File: src/rtl/seq_pkg.sv
// Shared definitions for the 10-bit serial link: word geometry and the
// receive-side FSM state type.
package seq_pkg;

    localparam int unsigned SEQ_WIDTH = 10;
    localparam int unsigned SEQ_CNT_W = 4;

    typedef enum logic {
        IDLE  = 1'b0,
        SHIFT = 1'b1
    } state_t;

endpackage

File: src/rtl/seq_deserializer_sipo_shreg.sv
// Serial-in/parallel-out shift register, shifting left (MSB first), with
// enable and a clear-and-load-first-bit control for frame starts.
module sipo_shreg
    import seq_pkg::*;
#(
    parameter int unsigned WIDTH = SEQ_WIDTH
) (
    input  logic             clk,
    input  logic             rst,
    input  logic             en,
    input  logic             load_first,
    input  logic             din,
    output logic [WIDTH-1:0] q
);

    logic [WIDTH-1:0] q_q;
    logic [WIDTH-1:0] q_d;

    always_comb begin
        q_d = q_q;
        if (en) begin
            if (load_first) begin
                q_d = {{(WIDTH-1){1'b0}}, din};
            end else begin
                q_d = {q_q[WIDTH-2:0], din};
            end
        end
    end

    always_ff @(posedge clk or negedge rst) begin
        if (!rst) begin
            q_q <= '0;
        end else begin
            q_q <= q_d;
        end
    end

    assign q = q_q;

endmodule

File: src/rtl/seq_deserializer.sv
// Rebuilds parallel words from the MSB-first serial stream produced by the
// shift-left serializer; pulses word_valid per word and frame_err on resync.
module seq_deserializer
    import seq_pkg::*;
#(
    parameter int unsigned WIDTH = SEQ_WIDTH,
    parameter int unsigned CNT_W = SEQ_CNT_W
) (
    input  logic             clk,
    input  logic             rst,
    input  logic             pause,
    input  logic             start,
    input  logic             serial_in,
    output logic [WIDTH-1:0] word,
    output logic             word_valid,
    output logic             busy,
    output logic             frame_err
);

    state_t           state_q;
    logic [CNT_W-1:0] cnt_q;
    logic [WIDTH-1:0] word_q;
    logic             valid_q;
    logic             busy_q;
    logic             ferr_q;

    logic [WIDTH-1:0] shreg_q;
    logic             sh_en;
    logic             sh_load;
    logic             last_bit;

    assign last_bit = (cnt_q == CNT_W'(WIDTH-1));

    // The last bit goes straight into word, so the shift register holds then.
    always_comb begin
        sh_en   = 1'b0;
        sh_load = 1'b0;
        if (!pause) begin
            if (start) begin
                sh_en   = 1'b1;
                sh_load = 1'b1;
            end else if (state_q == SHIFT && !last_bit) begin
                sh_en = 1'b1;
            end
        end
    end

    sipo_shreg #(
        .WIDTH(WIDTH)
    ) u_shreg (
        .clk       (clk),
        .rst       (rst),
        .en        (sh_en),
        .load_first(sh_load),
        .din       (serial_in),
        .q         (shreg_q)
    );

    always_ff @(posedge clk or negedge rst) begin
        if (!rst) begin
            state_q <= IDLE;
            cnt_q   <= '0;
            word_q  <= '0;
            valid_q <= 1'b0;
            busy_q  <= 1'b0;
            ferr_q  <= 1'b0;
        end else begin
            valid_q <= 1'b0;
            ferr_q  <= 1'b0;
            if (!pause) begin
                case (state_q)
                    IDLE: begin
                        if (start) begin
                            cnt_q   <= CNT_W'(1);
                            state_q <= SHIFT;
                            busy_q  <= 1'b1;
                        end
                    end
                    SHIFT: begin
                        if (start) begin
                            ferr_q <= 1'b1;
                            cnt_q  <= CNT_W'(1);
                        end else if (last_bit) begin
                            word_q  <= {shreg_q[WIDTH-2:0], serial_in};
                            valid_q <= 1'b1;
                            cnt_q   <= '0;
                            state_q <= IDLE;
                            busy_q  <= 1'b0;
                        end else begin
                            cnt_q <= cnt_q + CNT_W'(1);
                        end
                    end
                    default: begin
                        state_q <= IDLE;
                        busy_q  <= 1'b0;
                    end
                endcase
            end
        end
    end

    assign word       = word_q;
    assign word_valid = valid_q;
    assign busy       = busy_q;
    assign frame_err  = ferr_q;

endmodule

File: config.mk
export PLATFORM = ihp-sg13g2
export DESIGN_NAME = seq_deserializer
export DESIGN_NICKNAME = d
export VERILOG_FILES = /design/src/rtl/seq_pkg.sv /design/src/rtl/seq_deserializer_sipo_shreg.sv /design/src/rtl/seq_deserializer.sv
export SDC_FILE = /design/constraint.sdc
export NUM_CORES = 1
export LEC_CHECK = 0
export BUFFER_PORTS_ARGS = -buffer_cell sg13g2_buf_2
export CELL_PAD_IN_SITES_DETAIL_PLACEMENT = 0
export CELL_PAD_IN_SITES_GLOBAL_PLACEMENT = 1
export CORE_UTILIZATION = 47
export CTS_BUF_LIST = sg13g2_buf_16
export DETAILED_ROUTE_END_ITERATION = 12
export PLACE_DENSITY = 0.86
export SLEW_MARGIN = 20
export SYNTH_ARGS = -nofsm -noshare
export SYNTH_HDL_FRONTEND = slang
export SYNTH_HIERARCHICAL = 1
export SYNTH_SLANG_ARGS = --single-unit
export TNS_END_PERCENT = 1
File: constraint.sdc
create_clock -name clk -period 1.4 [get_ports clk]
set_clock_uncertainty 0.05 [all_clocks]
set_input_delay 0.35 -clock clk [delete_from_list [all_inputs] [get_ports clk]]
set_output_delay 0.35 -clock clk [all_outputs]
set_load 0.005 [all_outputs]
==> results.ini, run 1 <==
[timing]
relSlewSlack=0.9006
setup_violations=0
drv_fanout=0
max_freq_mhz=870.2
setup_tns_ns=0
tightest_slew_ns=0.2492
period_minus_slack_ns=1.149
period_share=0.8209
hold_viol=0
final-max-slew-violation-count=0
rsz0062_at_grt=false

[place]
hpwl_mm=2.458
place_congestion=0.4589
port_buffers=17
dp.cells=123

[cts]
holdBufCountCts=0
cts_inserted_buffers=5
cts_buffer_depth=2
cts.root.buffer_cell=buf_16
cts_sinks=27
clk_latency_ns=0.13
cts_setup_buffers=0
clk_pin_slew_ns=0.02
cts_tree=done
htreeDepth=2
ctsResizeCount=0

[synth]
ys_warn_count=4
netlist_area_mm2=0.002235
synth_nets=104
syn_inst=99
syn_area_per_cell_um2=22.58

[route]
drc_errors=0
wl_per_cell_um=25.16
routed_via_density=6.132
wirelength_mm=3.246
dr.pass1.iters=4
ant_nets=0
num_vias=791
drt-initial-drc-count=36

[critical_path]
arrival_ns=1.11
critPathBufInv=1
worstReg2RegStart=cnt_q[1]$_DFFE_PN0P_
path_cells=nand2b_1 > o21ai_1 > a21oi_1 > buf_2 > mux2_1
crit_slowest_cell=dfrbpq_1
slowest_delay_ns=0.26
critPathKind=reg2reg
crit_fanout=8
required_ns=1.36
crit_path_start=cnt_q[1]$_DFFE_PN0P_
critPathTopFamily=flip-flops
endpoint_kind=register
start_kind=register

[floorplan]
nWellTaps=0
std_cell_rows=17
die_h_um=104.0
die_w_um=104.0
num_io_pins=18
die-area_mm2=0.01081
start_util=0.5068
core_mm2=0.004411

[power]
swShare=0.1783
switchingPower_uw=445.3
p_comb_frac=0.140
vdd_drop_max_mv=3.440
seq_power_share=0.567
cellInternalPower_mw=2.051
leakagePower_nw=130.2
p_per_area_mw_per_mm2=955.6
clkPwrFrac=0.293

[status]
status=finished clean

[layout]
seq_area_mm2=0.001323
antenna_cells=0
finalNonFillerCells=129
fill_cells=229
area_delta_synth_final_pct=16.88
drive_above_1_share=0.2093
multi_input_area_um2=772.9
final_net_count=135

[global_routing]
antenna_found_initial=0
grt_overflow=0
grt_first_pass_wirelength_mm=5.371
grt_usage=0.04627
grt_max_degree=9
grt_pass1_vias=818

[min_path]
min_path_type=reg2reg
hold_start=word[7]$_DFFE_PN0P_

[job]
drv_cap=0

==> sequential cells by signal, summed over array words and instances (netlist names) <==
name / cells
cnt_q: 4
frame_err: 1
word_valid: 1
busy: 1
u_shreg/q: 9
state_q: 1
word: 10
==> metrics by stage <==
stage	hold WS [ns]	utilization	cell area, um^2	power, mW	worst slack (ns)
after floorplan	0.2455	-	2235	1.679	0.3457
after global placement	0.2503	0.5397	2380	1.755	0.1944
after detailed placement	0.2590	0.5397	2380	1.777	0.1907
after CTS	0.2659	0.5923	2613	2.514	0.2600
after global routing	0.2726	0.5923	2613	2.587	0.1884
final	0.2618	0.5923	2613	2.497	0.2508
==> layer usage <==
layer | wire, um | GRT usage | share of wire | up-vias
Metal1 | - | - | - | 432
Metal2 | 1702 | 0.1145 | 0.52 | 357
Metal3 | 1539 | 0.07540 | 0.47 | 2
Metal4 | 4 | 0 | 0.0012 | 0
Metal5 | 0 | 0 | 0 | -
==> power groups by stage <==
stage | Clock [mW] | Combinational, mW | Sequential (mW)
floorplan | 0 | 0.275 | 1.40
global placement | 0 | 0.339 | 1.42
detailed placement | 0 | 0.350 | 1.43
CTS | 0.741 | 0.355 | 1.42
global route | 0.761 | 0.388 | 1.44
finish | 0.731 | 0.351 | 1.42
==> layout make-up <==
class / count / area share
sequential: 27 / 0.5063
multi-input combinational: 62 / 0.2958
timing repair buffer: 28 / 0.09653
clock buffer: 5 / 0.08681
inverter: 6 / 0.01250
clock inverter: 1 / 0.002083
==> path summary, 6_finish.rpt <==
| check | endpoint | slack (ns) | cells past startpoint |
|---|---|---|---|
| min in group asynchronous | word_valid$_DFF_PN0_ | 0.40 | 1 |
| hold / removal | word[7]$_DFFE_PN0P_ | 0.26 | 1 |
| setup / recovery | u_shreg/q[1]$_DFFE_PN0P_ | 0.25 | 5 |
| max in group asynchronous | cnt_q[1]$_DFFE_PN0P_ | 0.61 | 2 |
| setup reg to reg | u_shreg/q[1]$_DFFE_PN0P_ | 0.25 | 5 |
| hold reg to reg | word[7]$_DFFE_PN0P_ | 0.26 | 1 |
==> placed cells by master (no fill, tap or decap) <==
cell	n
nor4_1	1
dfrbpq_1	27
buf_2	18
buf_8	1
nand2_1	2
o21ai_1	6
a21o_1	1
a22oi_1	2
buf_16	5
nand3b_1	3
a21oi_1	3
and2_1	1
nand3_1	2
nor2b_1	13
nor2b_2	2
mux2_1	19
or3_1	1
nand2b_1	2
inv_1	7
buf_1	9
nand4_1	2
or4_1	1
nor2_2	1
(Power assumes the default switching activity.)
==> run 2, diff against run 1 <==
--- a/config.mk
+++ b/config.mk
@@ -8,10 +8,10 @@
 export BUFFER_PORTS_ARGS = -buffer_cell sg13g2_buf_2
 export CELL_PAD_IN_SITES_DETAIL_PLACEMENT = 0
 export CELL_PAD_IN_SITES_GLOBAL_PLACEMENT = 1
-export CORE_UTILIZATION = 47
+export CORE_UTILIZATION = 42
 export CTS_BUF_LIST = sg13g2_buf_16
 export DETAILED_ROUTE_END_ITERATION = 12
-export PLACE_DENSITY = 0.86
+export PLACE_DENSITY = 0.81
 export SLEW_MARGIN = 20
 export SYNTH_ARGS = -nofsm -noshare
 export SYNTH_HDL_FRONTEND = slang
==> constraint.sdc (replaced) <==
create_clock -name clk -period 1 [get_ports clk]
set_clock_uncertainty 0.05 [all_clocks]
set_input_delay 0.25 -clock clk [delete_from_list [all_inputs] [get_ports clk]]
set_output_delay 0.25 -clock clk [all_outputs]
set_load 0.005 [all_outputs]
==> results.ini, run 2 (synthesis gave the netlist of run 1 again) <==
[min_path]
hold_start=word[6]$_DFFE_PN0P_
min_path_type=reg2reg
hold_path_depth=1

[floorplan]
core_mm2=0.004932
std_cell_rows=18
num_io_pins=18
start_util=0.4533
die_h_um=108.0
die-area_mm2=0.01165
die_w_um=108.0
nWellTaps=0

[critical_path]
endpoint_kind=register
crit_path_start=cnt_q[2]$_DFFE_PN0P_
start_kind=register
required_ns=0.96
arrival_ns=0.93
crit_fanout=8
rr_worst_depth=5
critPathKind=reg2reg
worstReg2RegStart=cnt_q[2]$_DFFE_PN0P_

[power]
leakagePower_nw=155.5
vdd_drop_max_mv=4.011
p_per_area_mw_per_mm2=1289

[timing]
period_minus_slack_ns=0.9615
drv_fanout=0
max_freq_mhz=1040
setup_violations=0
period_share=0.9615
final-max-slew-violation-count=0
layout_setup_ws_ns=0.03848
relSlewSlack=0.9091
rsz0062_at_grt=true
whs_ns=0.2617
hold_viol=0
tightest_slew_ns=0.2278

[layout]
layout_common_cells=24 x dfrbpq_1, 20 x buf_2, 19 x mux2_1
final_common_cell=dfrbpq_1
area_delta_synth_final_pct=23.46
largest_reg_flops=10
final_net_count=147
drive_above_1_share=0.2624
antenna_cells=0

[global_routing]
grt_use_metal4=0
antenna_found_initial=0
grt_first_pass_wirelength_mm=5.486
grt_pass1_vias=872
grt_overflow=0
metal3_usage=0.06947
top_usage_layer=Metal2
grt_usage=0.04507
grt_max_degree=9
grtUsagemetal2=0.1165

[place]
port_buffers=17
pre_cts_ws_ns=-0.02726
hpwl_mm=2.666
place_congestion=0.4393

[cts]
clk_latency_ns=0.13
cts_tree=done
htreeDepth=2
holdBufCountCts=0
cts.root.buffer_cell=buf_16
clk_pin_slew_ns=0.02
cts_sinks=27
cts_buffer_depth=2
cts_inserted_buffers=5

[status]
status=finished clean

[route]
routed_via_density=6.014
dr.pass1.iters=4
drt-initial-drc-count=56
num_vias=848
wirelength_mm=3.464
ant_nets=0
wl_per_cell_um=24.57
drc_errors=0

[job]
drv_cap=0

==> run 2: area by class of cell <==
cell class / count / area [um^2]
fillers: 264 / 2172
flip-flops and latches: 27 / 1328
multi-input cells: 62 / 783.8
repair buffers: 40 / 382.8
clock buffers: 5 / 226.8
inverters: 6 / 32.66
clock inverters: 1 / 5.443
==> run 2: final timing paths <==
kind	end	slack (ns)
min in group asynchronous	word_valid$_DFF_PN0_	0.29
max in group asynchronous	u_shreg/q[6]$_DFFE_PN0P_	0.37
max	u_shreg/q[6]$_DFFE_PN0P_	0.04
min	word[6]$_DFFE_PN0P_	0.26
max reg2reg	u_shreg/q[6]$_DFFE_PN0P_	0.04
min reg2reg	word[6]$_DFFE_PN0P_	0.26
==> run 2: routing by layer <==
metal	routed length (um)	share of wire
Metal4	140	0.040
Metal5	0	0
Metal2	1812	0.52
Metal3	1511	0.44
==> run 2: power by group <==
group          switching (mW)  internal (mW)  total (mW)
clock network           0.286          0.731        1.02
registers               0.122           1.84        1.96
logic                   0.230          0.350       0.580
==> run 2: through the flow <==
step           setup TNS [ns]  instances  power (mW)  cell area (um^2)  utilization
2_1_floorplan               0         99       2.351              2235            -
3_3_place_gp        -0.009335        134       2.506              2504       0.5077
3_5_place_dp         -0.06917        134       2.537              2504       0.5077
4_1_cts                     0        140       3.570              2742       0.5559
5_1_grt               -0.2867        141       3.707              2760       0.5596
6_report                    0        141       3.558              2760       0.5596
==> run 2: critical path, cell delays in order, from the launching register on <==
cell,delay (ns)
dfrbpq_1,0.19
nand2b_1,0.12
o21ai_1,0.14
a21oi_2,0.10
buf_8,0.11
mux2_1,0.13
==> run 2: what timing repair did <==
item                       4_1_cts  5_1_grt
setup buffers                    0        1
gates resized for setup          1        4
hold endpoints to repair         0        0
setup endpoints to repair        1       16
pin swaps                        0        3
==> run 3, diff against run 2 <==
--- a/config.mk
+++ b/config.mk
@@ -11,7 +11,7 @@
 export CORE_UTILIZATION = 42
 export CTS_BUF_LIST = sg13g2_buf_16
 export DETAILED_ROUTE_END_ITERATION = 12
-export PLACE_DENSITY = 0.81
+export PLACE_DENSITY = 0.76
 export SLEW_MARGIN = 20
 export SYNTH_ARGS = -nofsm -noshare
 export SYNTH_HDL_FRONTEND = slang
==> results.ini, run 3 (synthesis gave the netlist of run 1 again) <==
[floorplan]
num_io_pins=18
die_w_um=108.0
nWellTaps=0
start_util=0.4533
die-area_mm2=0.01165
core_mm2=0.004932
die_h_um=108.0
std_cell_rows=18

[route]
num_vias=815
routed_via_density=5.863
drc_errors=0
ant_nets=0
drt-initial-drc-count=28
wl_per_cell_um=23.02
wirelength_mm=3.200
dr.pass1.iters=4

[place]
dp.cells=133
place_congestion=0.4548
port_buffers=17
hpwl_mm=2.447
place_area_mm2=0.002459
pre_cts_ws_ns=-0.01595

[cts]
cts_setup_buffers=0
cts.root.buffer_cell=buf_16
holdBufCountCts=0
cts_sinks=27
cts_buffer_depth=2
ctsResizeCount=0
cts_inserted_buffers=5
clk_latency_ns=0.13
htreeDepth=2
cts_tree=done
clk_pin_slew_ns=0.02

[power]
switchingPower_uw=622.7
cellInternalPower_mw=2.902
clkPwrFrac=0.291
swShare=0.1767
p_per_area_mw_per_mm2=1302
vdd_drop_max_mv=17.42
p_comb_frac=0.158
leakagePower_nw=158.0
seq_power_share=0.551

[global_routing]
grt_max_degree=9
antenna_found_initial=0
grt_usage=0.04305
grt_overflow=0
grt_pass1_vias=895
grt_first_pass_wirelength_mm=5.443

[critical_path]
arrival_ns=0.89
start_kind=register
required_ns=0.97
critPathKind=reg2reg
crit_fanout=4
endpoint_kind=register

[layout]
area_delta_synth_final_pct=21.10
drive_above_1_share=0.2590
finalNonFillerCells=139
fill_cells=265
fin_util=0.5489
largest_reg_flops=10
final_net_count=145
antenna_cells=0
layout_common_cells=27 x dfrbpq_1, 24 x buf_2, 19 x mux2_1
final_common_cell=dfrbpq_1
design_area_mm2=0.002707

[timing]
period_minus_slack_ns=0.9292
period_share=0.9292
relSlewSlack=0.9377
rsz0062_at_grt=false
hold_viol=0
tightest_slew_ns=0.1563
layout_setup_ws_ns=0.07082
max_freq_mhz=1076
setup_violations=0
drv_fanout=0
final-max-slew-violation-count=0

[min_path]
min_path_type=reg2reg

[status]
status=finished clean

[job]
drv_cap=0

-- run 3: layout make-up --
type	instances	area (um^2)	share of cell area
flip-flops and latches	27	1323	0.4886
multi-input cells	62	778.4	0.2875
repair buffers	38	341.1	0.1260
clock buffers	5	226.8	0.08378
inverters	6	32.66	0.01206
clock inverters	1	5.443	0.002011
-- run 3: per-layer routing --
| metal | GRT usage | wire length [um] |
|---|---|---|
| Metal2 | 0.1067 | 1727 |
| Metal3 | 0.06979 | 1472 |
| Metal4 | 0 | 0 |
| Metal5 | 0 | 0 |
-- run 3: through the flow --
stage	setup TNS (ns)	total power, mW	hold WS, ns
final	0	3.524	0.2612
after global routing	0	3.667	0.2758
after CTS	0	3.543	0.2640
after detailed placement	-0.04705	2.507	0.2539
after global placement	-0.02704	2.497	0.2524
after floorplan	0	2.351	0.2455
-- run 3: path summary, 6_finish.rpt --
path	start	to	slack [ns]	cells after the start
max in group asynchronous	rst	word[1]$_DFFE_PN0P_	0.38	2
max reg2reg	cnt_q[1]$_DFFE_PN0P_	u_shreg/q[8]$_DFFE_PN0P_	0.07	5
min reg2reg	busy$_DFFE_PN0P_	busy$_DFFE_PN0P_	0.26	2
max	cnt_q[1]$_DFFE_PN0P_	u_shreg/q[8]$_DFFE_PN0P_	0.07	5
min	busy$_DFFE_PN0P_	busy$_DFFE_PN0P_	0.26	2
min in group asynchronous	rst	busy$_DFFE_PN0P_	0.31	1
-- run 3: power by group through the flow --
| stage | logic, mW | registers, mW | clock network [mW] |
|---|---|---|---|
| final | 0.555 | 1.94 | 1.03 |
| after global routing | 0.617 | 1.97 | 1.08 |
| after CTS | 0.553 | 1.95 | 1.04 |
| after detailed placement | 0.549 | 1.96 | 0 |
| after global placement | 0.544 | 1.95 | 0 |
| after floorplan | 0.385 | 1.97 | 0 |
-- run 3: critical path, stage by stage (launching register included) --
cell	delay [ns]
dfrbpq_1	0.19
nand2b_1	0.11
o21ai_1	0.13
a21oi_2	0.08
buf_2	0.11
mux2_1	0.14
